File: config.mk
export PLATFORM = asap7
export DESIGN_NAME = bcd_display_scanner
export DESIGN_NICKNAME = d
export VERILOG_FILES = /design/src/rtl/bcd_display_scanner.sv
export SDC_FILE = /design/constraint.sdc
export NUM_CORES = 1
export LEC_CHECK = 0
export BUFFER_PORTS_ARGS = -buffer_cell BUFx2_ASAP7_75t_R
export CAP_MARGIN = 20
export CORE_UTILIZATION = 25
export CORNER = BC
export DETAILED_ROUTE_END_ITERATION = 10
export PLACE_DENSITY = 0.52
export SETUP_SLACK_MARGIN = 5.0
export SYNTH_ARGS = -nofsm -noshare
export SYNTH_HDL_FRONTEND = slang
export SYNTH_SLANG_ARGS = --single-unit
File: constraint.sdc
# times in ps, capacitances in fF
create_clock -name clk -period 710 [get_ports clk]
set_input_delay 71 -clock clk [delete_from_list [all_inputs] [get_ports clk]]
set_output_delay 71 -clock clk [all_outputs]
set_load 10 [all_outputs]
File: src/rtl/bcd_display_scanner.sv
// bcd_display_scanner
//
// Time-multiplexed scan controller for an N-digit common-anode seven-segment
// display. A packed BCD word is latched and presented one digit at a time on
// bcd_out (feeding the BCD-to-seven-segment decoder) together with the matching
// active-low digit select. Each digit slot begins with a dead-time gap (all
// digits off) to prevent ghosting. Values loaded while scanning are held in a
// shadow register and applied only at a frame boundary, so a frame never tears.
//
// Optional build macro: LEADING_ZERO_BLANK_EN
//   When defined, leading zeros (digit i > 0 whose nibble and every more
//   significant nibble are zero) are replaced by 4'hF (blank). Digit 0 is never
//   suppressed. When undefined, every nibble is output as stored.
//
// Ports:
//   clk          in   system clock, rising edge
//   rst          in   asynchronous active-high reset
//   enable       in   scan enable; low forces the display off
//   load         in   one-cycle strobe, capture bcd_in
//   bcd_in       in   [4*DIGITS] packed BCD, digit 0 in bits [3:0]
//   bcd_out      out  [4] BCD digit to decoder, 4'hF = blank
//   digit_sel_n  out  [DIGITS] active-low digit enables, bit i = digit i
//   frame_done   out  one-cycle pulse after the last cycle of each frame
//
// All outputs are registered; they are computed from the next-state values so
// that they line up with the state they describe.

module bcd_display_scanner #(
    parameter int DIGITS          = 4,
    parameter int TICKS_PER_DIGIT = 50000,
    parameter int BLANK_TICKS     = 16
) (
    input  logic                  clk,
    input  logic                  rst,
    input  logic                  enable,
    input  logic                  load,
    input  logic [4*DIGITS-1:0]   bcd_in,
    output logic [3:0]            bcd_out,
    output logic [DIGITS-1:0]     digit_sel_n,
    output logic                  frame_done
);

    localparam int TW = $clog2(TICKS_PER_DIGIT);
    localparam int IW = $clog2(DIGITS);

    localparam logic [1:0] IDLE  = 2'd0;
    localparam logic [1:0] BLANK = 2'd1;
    localparam logic [1:0] SHOW  = 2'd2;

    localparam logic [TW-1:0]       TICK_LAST  = TW'(TICKS_PER_DIGIT - 1);
    localparam logic [TW-1:0]       BLANK_LAST = TW'(BLANK_TICKS - 1);
    localparam logic [IW-1:0]       IDX_LAST   = IW'(DIGITS - 1);
    localparam logic [4*DIGITS-1:0] ALL_BLANK  = '1;

    logic [1:0]           state,   state_d;
    logic [IW-1:0]        idx,     idx_d;
    logic [TW-1:0]        tick,    tick_d;
    logic [4*DIGITS-1:0]  active,  active_d;
    logic [4*DIGITS-1:0]  shadow,  shadow_d;
    logic                 pending, pending_d;
    logic                 slot_end;
    logic                 frame_end;
    logic [3:0]           bcd_d;
    logic [DIGITS-1:0]    sel_d;

    // Nibble to present for digit i of a word, with optional leading-zero
    // suppression applied.
    function automatic logic [3:0] digit_value(input logic [4*DIGITS-1:0] word,
                                               input logic [IW-1:0]       i);
        logic [3:0] nib;
        logic       upper_zero;
        nib        = word[4*int'(i) +: 4];
        upper_zero = 1'b1;
`ifdef LEADING_ZERO_BLANK_EN
        for (int k = 0; k < DIGITS; k++) begin
            if (k >= int'(i) && word[4*k +: 4] != 4'h0) begin
                upper_zero = 1'b0;
            end
        end
        if (i != '0 && upper_zero) begin
            nib = 4'hF;
        end
`else
        upper_zero = 1'b0;
        if (upper_zero) begin
            nib = 4'hF;
        end
`endif
        return nib;
    endfunction

    assign slot_end  = (state == SHOW) && (tick == TICK_LAST);
    assign frame_end = slot_end && (idx == IDX_LAST);

    // Next-state: scan sequencing and the active/shadow hand-over.
    always_comb begin
        state_d   = state;
        idx_d     = idx;
        tick_d    = tick;
        active_d  = active;
        shadow_d  = shadow;
        pending_d = pending;
        case (state)
            IDLE: begin
                // Nothing is on screen, so a load can go straight to active.
                if (load) begin
                    active_d = bcd_in;
                end
                if (enable) begin
                    state_d = BLANK;
                    idx_d   = '0;
                    tick_d  = '0;
                end
            end
            default: begin
                if (!enable) begin
                    // Leaving the scan: flush any waiting value into active.
                    state_d   = IDLE;
                    idx_d     = '0;
                    tick_d    = '0;
                    if (load) begin
                        active_d = bcd_in;
                    end else if (pending) begin
                        active_d = shadow;
                    end
                    pending_d = 1'b0;
                end else begin
                    if (frame_end) begin
                        // A load on the transfer cycle wins over the shadow.
                        if (load) begin
                            active_d = bcd_in;
                        end else if (pending) begin
                            active_d = shadow;
                        end
                        pending_d = 1'b0;
                    end else if (load) begin
                        shadow_d  = bcd_in;
                        pending_d = 1'b1;
                    end
                    // Tick runs 0..TICKS_PER_DIGIT-1 across one slot; the
                    // first BLANK_TICKS counts are the dead-time gap.
                    if (slot_end) begin
                        tick_d  = '0;
                        state_d = BLANK;
                        idx_d   = (idx == IDX_LAST) ? '0 : idx + 1'b1;
                    end else begin
                        tick_d = tick + 1'b1;
                        if (state == BLANK && tick == BLANK_LAST) begin
                            state_d = SHOW;
                        end
                    end
                end
            end
        endcase
    end

    // Output decode from next-state, registered below.
    always_comb begin
        bcd_d = 4'hF;
        sel_d = '1;
        if (state_d != IDLE) begin
            bcd_d = digit_value(active_d, idx_d);
        end
        if (state_d == SHOW) begin
            sel_d[idx_d] = 1'b0;
        end
    end

    always_ff @(posedge clk or posedge rst) begin
        if (rst) begin
            state       <= IDLE;
            idx         <= '0;
            tick        <= '0;
            active      <= ALL_BLANK;
            shadow      <= ALL_BLANK;
            pending     <= 1'b0;
            bcd_out     <= 4'hF;
            digit_sel_n <= '1;
            frame_done  <= 1'b0;
        end else begin
            state       <= state_d;
            idx         <= idx_d;
            tick        <= tick_d;
            active      <= active_d;
            shadow      <= shadow_d;
            pending     <= pending_d;
            bcd_out     <= bcd_d;
            digit_sel_n <= sel_d;
            frame_done  <= frame_end;
        end
    end

endmodule

# After elaboration in Yosys (flattened, before gate mapping)
# Index checks and enable logic that the tools add are counted.
# classes
reduce_logical,8
order_cmp,2
n_eq_ne,8
n_mux,27
n_bitwise,3
shifts,1
addsub,2
# ops
cell,n
16-bit two-way mux,10
2-bit two-way mux,10
"16-bit by 1-bit adder with 16-bit output, second input constant",1
"16-bit equality test, second input constant",1
"16-bit by 4-bit equality test with 1-bit output, second input constant",1
16-bit by 5-bit indexed part select with 4-bit output,1
4-bit two-way mux,2
"2-bit equality test, second input constant",3
1-bit logical AND,4
1-bit two-way mux,4
4-bit inverter,1
4-bit AND reduction,1
"2-bit by 3-bit < comparator with 1-bit output, second input constant",1
"3-bit by 1-bit != test with 1-bit output, second input constant",1
"2-bit by 1-bit adder with 2-bit output, second input constant",1
1-bit demux with 2-bit select,1
"2-bit by 1-bit equality test with 1-bit output, second input constant",1
"2-bit by 1-bit >= comparator with 1-bit output, second input constant",1
2-bit zero test,1
"2-bit != test, second input constant",1
1-bit inverter,2
2-bit AND reduction,1
2-bit nonzero test,1
# totals
output_inout_bits,9
inputBits,20
reg_bits,62

# Logic depth before layout (Yosys ltp)
# Gate-level depths: netlist of the first run.
# logic_depth
word_depth,11
depth_mapped,10

# Least setup slack after synthesis of the first run
# OpenSTA, ideal clock, no wires.
# synth_path
path_type,input to register
startpoint,input enable
endpoint,register bcd_out[3]
cell_stages,9
path_slack_ps,428.3
arrival_ps,275.6
setup_ps,6.1
path_cell_list,BUFx2 -> INVx1 -> NAND2x1 -> AND2x2 -> AO22x1 -> INVx1 -> AND2x4 -> AO32x1 -> OR4x1
# synth_via
elab_chain_len,4
word_cells_on_any_way,11
cone_classes,1 x shift; 9 x mux; 1 x reduce/logical
# synth_lines
element,line,source
start: declaration,35,"input logic enable,"
"2-bit two-way mux, on equally long branches","116, 109",
2-bit two-way mux (*),103,case (state)
named net idx_d[0],56,"logic [IW-1:0] idx, idx_d;"
16-bit by 5-bit indexed part select with 4-bit output (*),72,nib = word[4*int'(i) +: 4];
4-bit two-way mux (*),161,if (state_d != IDLE) begin
named net bcd_d[3],63,logic [3:0] bcd_d;
end signal: assignment,177,bcd_out <= 4'hF;
end signal: assignment,187,bcd_out <= bcd_d;
end: declaration,38,"output logic [3:0] bcd_out,"
# The timed path passes the listed nets; every way through them passes the cells marked *.
# A chain may end at the register's enable or synchronous reset.

# Worst setup path in the final report of the first run
# layout_path
startpoint,register state[1]
endpoint,register bcd_out[1]
# layout_via
word_cells_on_any_way,20
cone_classes,2 x eq/ne; 1 x shift; 12 x mux; 5 x reduce/logical
# layout_lines
element,line,source
start: declaration,55,"logic [1:0] state, state_d;"
start signal: assignment,181,state <= state_d;
2-bit equality test,92,assign slot_end = (state == SHOW) && (tick == TICK_LAST);
1-bit logical AND,92,
2-bit two-way mux,142,if (slot_end) begin
2-bit two-way mux,116,if (!enable) begin
2-bit two-way mux (*),103,
named net idx_d[0],56,
16-bit by 5-bit indexed part select with 4-bit output (*),72,
4-bit two-way mux (*),161,
named net bcd_d[1],63,
# Marked as above.

==> impl_metrics.toml, run 1 <==
[grt]
grt_usage = 0.0523
grt_pass1_vias = 3622
grt_overflow = 0
grt_max_degree = 49
grt_first_pass_wirelength_um = 1890

[clock_network]
clk_path_buf_depth = 2
ctsHoldBuffers = 0
path_clk_slew_ps = 17
cts_made_buffers = 9
post_cts_resized = 0
postCtsSetupRepairBufs = 0
cts_tree = "built"
clock_latency_ps = 47
cts_max_level = 3
clock-sinks = 62
cts_root_buffer = "BUFx4"

[logic_synthesis]
synth_compound_area_frac = 0.304
syn_inst = 416
ys_seq_area_frac = 0.416
yosysTopAreaCell = "DFFASRHQNx1"
async_flop_share = 1.00
synth_most_common_cell = "DFFASRHQNx1"
synth_comb_area_leader = "compound AO/OA/AOI/OAI gates"
synthFlopType = "DFFASRHQNx1"
synthSimpleGateAreaFrac = 0.197
synth_common_cells = "DFFASRHQNx1, AO21x1, OA21x2"
yosys_warnings = 1
synth_area_per_cell_um2 = 0.136
synth_cell_type_count = 34
syn_area_um2 = 56.5
synth_top_area_frac = 0.416
ys_ff_latch = 62
synth_xor_area_frac = 0.00851
yosys.area_share.adder = 0
synth.area.top_cells = "DFFASRHQNx1, OA21x2, AO21x1, NAND2x1, BUFx2"

[finish]
utilization = 0.288
fin_nets = 507
drive_above_1_share = 0.266
multiInputGateArea_um2 = 28.8
diodes = 0
ff_latch_area_um2 = 23.5
syn_to_final_growth_pct = 13.3
nFillCells = 1031

[critical_path]
critPathTopFamily = "simple AND/OR/NAND/NOR gates"
crit_arrival_ps = 406
r2r_cells = 8
slowest_delay_ps = 82
crit_path_frequent_cell = "NAND2x1"
worst-path-max-fanout = 20
cp.required_ps = 752
worst-path-stages = 8
start_kind = "flop"
r2r_start = "state[1]$_DFF_PP0_"
end_kind = "flop"
path_buf_inv = 1
worst_r2r_endpoint = "bcd_out[1]$_DFF_PP1_"
crit_slowest_cell = "DFFASRHQNx1"
ff2ff_setup_slack_ps = 346
critPathKind = "reg -> reg"
path_cells = "NAND2x1 > NAND2x1 > AO21x1 > AO22x1 > INVx1 > AND2x4 > AO32x1 > OR4x1"

[sta]
period_share = 0.512
slew_headroom = 0.320
rsz0062_at_grt = "false"
slew_violations = 0
hold_violations = 0
worst_pin_slew_ps = 218
final.setup.tns_ps = 0
setup_viol = 0
finalWorstPathRequiredPeriod_ps = 364
skew_ps = 3.13
fmax_ghz = 2.75

[routing]
viasPerCell = 7.00
wl_m2_um = 505
wl_m4_um = 105
drt_iter0_drc = 138
routed_wl_um = 1240
drt_pre_antenna_iters = 3
wl_per_cell_um = 2.06
vias = 4211
ant_nets = 0
drc_errors = 0
routed-wl-m3_um = 593

[job]
maxCapViolations = 0

[die]
ios = 29
rows = 55
dieArea_um2 = 290
die_w_um = 17.0
die_h_um = 17.0
start_util = 0.254
core_um2 = 222

[power_and_ir_drop]
power_density_nw_per_um2 = 5020
report.power.total_w = 0.000321
vdd_ir_drop_max_v = 0.00111
leakage_nw = 29.6

[place]
port_buffers = 28
hpwlAfterDp_um = 856
gp_congestion = 0.554

[status]
status = "finished clean"

[hold_path]
min_path_type = "in -> async"
cells in the final DEF, fill, tap and decap left out, drive strengths merged:
master | netlist | final
AND2 | 19 | 19
AND3 | 9 | 9
AND4 | 4 | 4
AND5 | 3 | 3
AO21 | 51 | 51
AO22 | 9 | 9
AO221 | 5 | 5
AO222 | 4 | 4
AO32 | 14 | 14
AOI21 | 4 | 4
AOI22 | 1 | 1
AOI221 | 1 | 1
BUF | 30 | 40
DFFASRHQN | 62 | 62
INV | 41 | 46
NAND2 | 38 | 38
NAND3 | 2 | 2
NOR2 | 7 | 7
NOR3 | 1 | 1
OA21 | 49 | 49
OA211 | 1 | 1
OA31 | 1 | 1
OAI21 | 15 | 15
OAI22 | 4 | 4
OR2 | 7 | 7
OR3 | 18 | 18
OR4 | 9 | 9
OR5 | 3 | 3
TIEHI | 1 | 62
XNOR2 | 3 | 3
sequential cells by signal (all words and copies together), names as in the netlist:
signal,count
bcd_out,4
frame_done,1
digit_sel_n,4
pending,1
idx,2
active,16
shadow,16
state,2
tick,16
stage by stage:
step           setup WS [ps]  instances  hold slack [ps]  area [um^2]
2_1_floorplan            428        477             37.9         59.2
3_3_place_gp             360        586             41.3         62.2
3_5_place_dp             355        586             41.4         62.2
4_1_cts                  351        602             34.7         64.0
5_1_grt                  337        602             33.0         64.0
6_report                 346        602             36.2         64.0
kinds of logic after synthesis:
logic type             count (synthesis)
other                                  1
flip-flops                            62
buffers and inverters                 71
AO/OA/AOI/OAI                        159
XOR/XNOR                               3
AND/OR/NAND/NOR                      120
report_power, final:
part	leakage (nW)	switching (W)	internal (W)
clock	1.50	0.0000566	0.0000539
combinational	21.0	0.0000418	0.0000374
sequential	7.12	0.0000134	0.000118
worst reg2reg max path, delay by kind of cell (launching register included):
kind                   cells  stage delay [ps]
AO/OA/AOI/OAI              3              105
buffers and inverters      1               20
flip-flops                 1               82
AND/OR/NAND/NOR            4              151
final cells by class:
type | count | share of cell area
Clock buffer | 11 | 0.0216
Clock inverter | 5 | 0.00728
Inverter | 41 | 0.0287
Multi-Input combinational cell | 282 | 0.450
Sequential cell | 62 | 0.367
Tap cell | 110 | 0.0501
Tie cell | 62 | 0.0423
Timing Repair Buffer | 29 | 0.0332
metal layers:
layer,GRT usage,up-vias,share of wire
M7,0,-,0
M6,0,0,0
M5,0.0186,0,0.027
M4,0.0142,27,0.085
M3,0.0979,204,0.48
M2,0.127,2420,0.41
M1,-,1560,-
how the worst max path moves through the flow:
| stage | startpoint | endpoint | slack, ps |
|---|---|---|---|
| after global placement | state[1]$_DFF_PP0_ | bcd_out[3]$_DFF_PP1_ | 360 |
| after detailed placement | state[1]$_DFF_PP0_ | bcd_out[1]$_DFF_PP1_ | 355 |
| after CTS | state[1]$_DFF_PP0_ | bcd_out[1]$_DFF_PP1_ | 351 |
| after global routing | state[1]$_DFF_PP0_ | bcd_out[1]$_DFF_PP1_ | 337 |
| after floorplan | enable | bcd_out[3]$_DFF_PP1_ | 428 |
| final | state[1]$_DFF_PP0_ | bcd_out[1]$_DFF_PP1_ | 346 |
No activity file was read; power rests on OpenSTA's default activity.
==> inputs of run 2 (changes only) <==
- ABC_AREA: default -> 1
- PLACE_DENSITY: 0.52 -> 0.53
- clock period: 710 -> 295 ps (I/O delays scaled with it)
==> impl_metrics.toml, run 2 <==
[status]
status = "finished clean"

[sta]
skew_ps = 4.05
final.setup.tns_ps = 0
rsz0062_at_grt = "false"
slew_headroom = 0.523
worst_pin_slew_ps = 153
fmax_ghz = 3.82
period_share = 0.887
setup_viol = 0
hold_violations = 0
slew_violations = 0
finalWorstPathRequiredPeriod_ps = 262

[critical_path]
r2r_cells = 11
critPathKind = "reg -> reg"
slowest_delay_ps = 58
crit_path_frequent_cell = "NAND2x2"
path_cells = "NAND2x1 > NOR2x2 > NAND2x2 > NOR3x1 > AOI21x1 > AOI21x1 > NOR2x2 > NAND2x2 > NOR2x1 > NOR2x1 > NAND2x2"
path_buf_inv = 0
end_kind = "flop"
worst_r2r_endpoint = "bcd_out[1]$_DFF_PP1_"
ff2ff_setup_slack_ps = 33
crit_slowest_cell = "DFFASRHQNx1"
worst-path-max-fanout = 9
crit_arrival_ps = 297
r2r_start = "tick[10]$_DFFE_PP0P_"
critPathTopFamily = "simple AND/OR/NAND/NOR gates"
start_kind = "flop"
cp.required_ps = 330

[logic_synthesis]
async_flop_share = 1.00
syn_inst = 475
synth.area.top_cells = "DFFASRHQNx1, NOR2x1, AOI21x1, AO21x1, INVx1"
synth_top_area_frac = 0.386
ys_ff_latch = 62
syn_area_um2 = 60.9
ys_seq_area_frac = 0.386
synth_most_common_cell = "NOR2x1"
synth_cell_type_count = 32
synth_common_cells = "NOR2x1, INVx1, DFFASRHQNx1"
synth_area_per_cell_um2 = 0.128
yosys_warnings = 1
synthFlopType = "DFFASRHQNx1"
yosysTopAreaCell = "DFFASRHQNx1"

[power_and_ir_drop]
power_density_nw_per_um2 = 11700
vdd_ir_drop_max_v = 0.00281
leakage_nw = 33.8

[die]
core_um2 = 239
rows = 57
dieArea_um2 = 310
die_w_um = 17.6
ios = 29
die_h_um = 17.6
start_util = 0.254

[finish]
reg_top3 = "active (16), shadow (16), tick (16)"
drive_above_1_share = 0.233
fin_nets = 603
final_cell_mix = "NOR2x1, INVx1, DFFASRHQNx1, TIEHIx1, BUFx2"
multiInputGateArea_um2 = 32.2
utilization = 0.298
nFillCells = 1130
ff_latch_area_um2 = 23.5
syn_to_final_growth_pct = 17.2
final_common_cell = "NOR2x1"
diodes = 0

[clock_network]
postCtsSetupRepairBufs = 0
path_clk_slew_ps = 18
cts_made_buffers = 9
clock-sinks = 62
clk_path_buf_depth = 2
cts_max_level = 3
clock_latency_ps = 49
cts_tree = "built"
cts_root_buffer = "BUFx4"

[hold_path]
worstHoldStart = "bcd_in[5]"
hold_end = "shadow[5]$_DFFE_PP1P_"
min_path_cells = 3
min_path_type = "in -> reg"

[routing]
wl_per_cell_um = 1.75
ant_nets = 0
viasPerCell = 6.08
routed_wl_um = 1230
vias = 4268
drt_iter0_drc = 41
drc_errors = 0
drt_pre_antenna_iters = 3

[grt]
grt_overflow = 0
grt_usage = 0.0514
grt_first_pass_wirelength_um = 2040
grt_pass1_vias = 4163
m4_usage = 0.0196
gr-usage-m2 = 0.117
m3_usage = 0.104
grt_max_degree = 34
grt.busiest_layer = "M2"

[place]
port_buffers = 28
gp_congestion = 0.546
hpwlAfterDp_um = 893

[job]
maxCapViolations = 0
[run 2: cell types whose count changed in the layout (fill, tap and decap cells not counted), sizes merged, moves of 6 or more]
cell   before  now
NOR2        7  103
AOI21       4   43
OA21       49   19
INV        46   74
BUF        40   67
OR3        18    1
AO21       51   41
AO22        9    0
OR2         7    0
AND2       19   25
OAI21      15   21
[run 2: stage by stage]
stage	std cells	power [W]	hold slack (ps)	setup WS (ps)	cell area [um^2]
4_1_cts	702	0.000844	3.79	35.2	71.4
3_5_place_dp	670	0.000573	44.2	37.9	68.2
2_1_floorplan	536	0.000543	32.4	56.8	63.6
5_1_grt	702	0.000869	1.75	21.4	71.4
6_report	702	0.000835	5.04	33.3	71.4
3_3_place_gp	670	0.000570	44.3	42.2	68.2
[run 2: repair_timing]
action | CTS | global route
gates resized for setup | 0 | 0
hold buffers | 16 | 0
endpoints found under the hold margin | 16 | 0
[run 2: routing by layer]
metal  up-vias  routed length (um)  share of wire
M7           -                   0              0
M6           0                   0              0
M1        1677                   -              -
M4          30                  83          0.067
M3         143                 613           0.50
M2        2418                 514           0.42
M5           0                  18          0.015
[run 2: how the worst max path moves through the flow]
stage,cells after the start,to,startpoint,slack [ps]
finish,11,bcd_out[1]$_DFF_PP1_,tick[10]$_DFFE_PP0P_,33
global route,11,bcd_out[3]$_DFF_PP1_,tick[10]$_DFFE_PP0P_,21
CTS,11,bcd_out[1]$_DFF_PP1_,tick[10]$_DFFE_PP0P_,35
detailed placement,11,bcd_out[1]$_DFF_PP1_,tick[10]$_DFFE_PP0P_,38
global placement,11,bcd_out[1]$_DFF_PP1_,tick[10]$_DFFE_PP0P_,42
floorplan,1,active[0]$_DFF_PP1_,rst,57
[run 2: worst min-delay path: stages]
cell and delay [ps]:
BUFx2 10, BUFx2 13, AO21x1 14
[run 2: cell type report]
cell class                      instances  area share
Tap cell                              114      0.0466
Clock buffer                           11      0.0194
Inverter                               70      0.0447
Multi-Input combinational cell        322       0.451
Clock inverter                          5     0.00919
Sequential cell                        62       0.329
Timing Repair Buffer                   56      0.0621
Tie cell                               62      0.0380
[run 2: logic make-up after synthesis]
group                  synth area share
AO/OA/AOI/OAI                     0.232
buffers and inverters            0.0847
flip-flops                        0.386
other                          0.000718
AND/OR/NAND/NOR                   0.296
[run 2: power by group]
group	switching, W	total, W	leakage (nW)	internal (W)
combinational	0.000145	0.000248	25.4	0.000104
clock	0.000136	0.000265	1.48	0.000129
sequential	0.0000370	0.000322	6.92	0.000285
total	0.000318	0.000835	33.8	0.000518
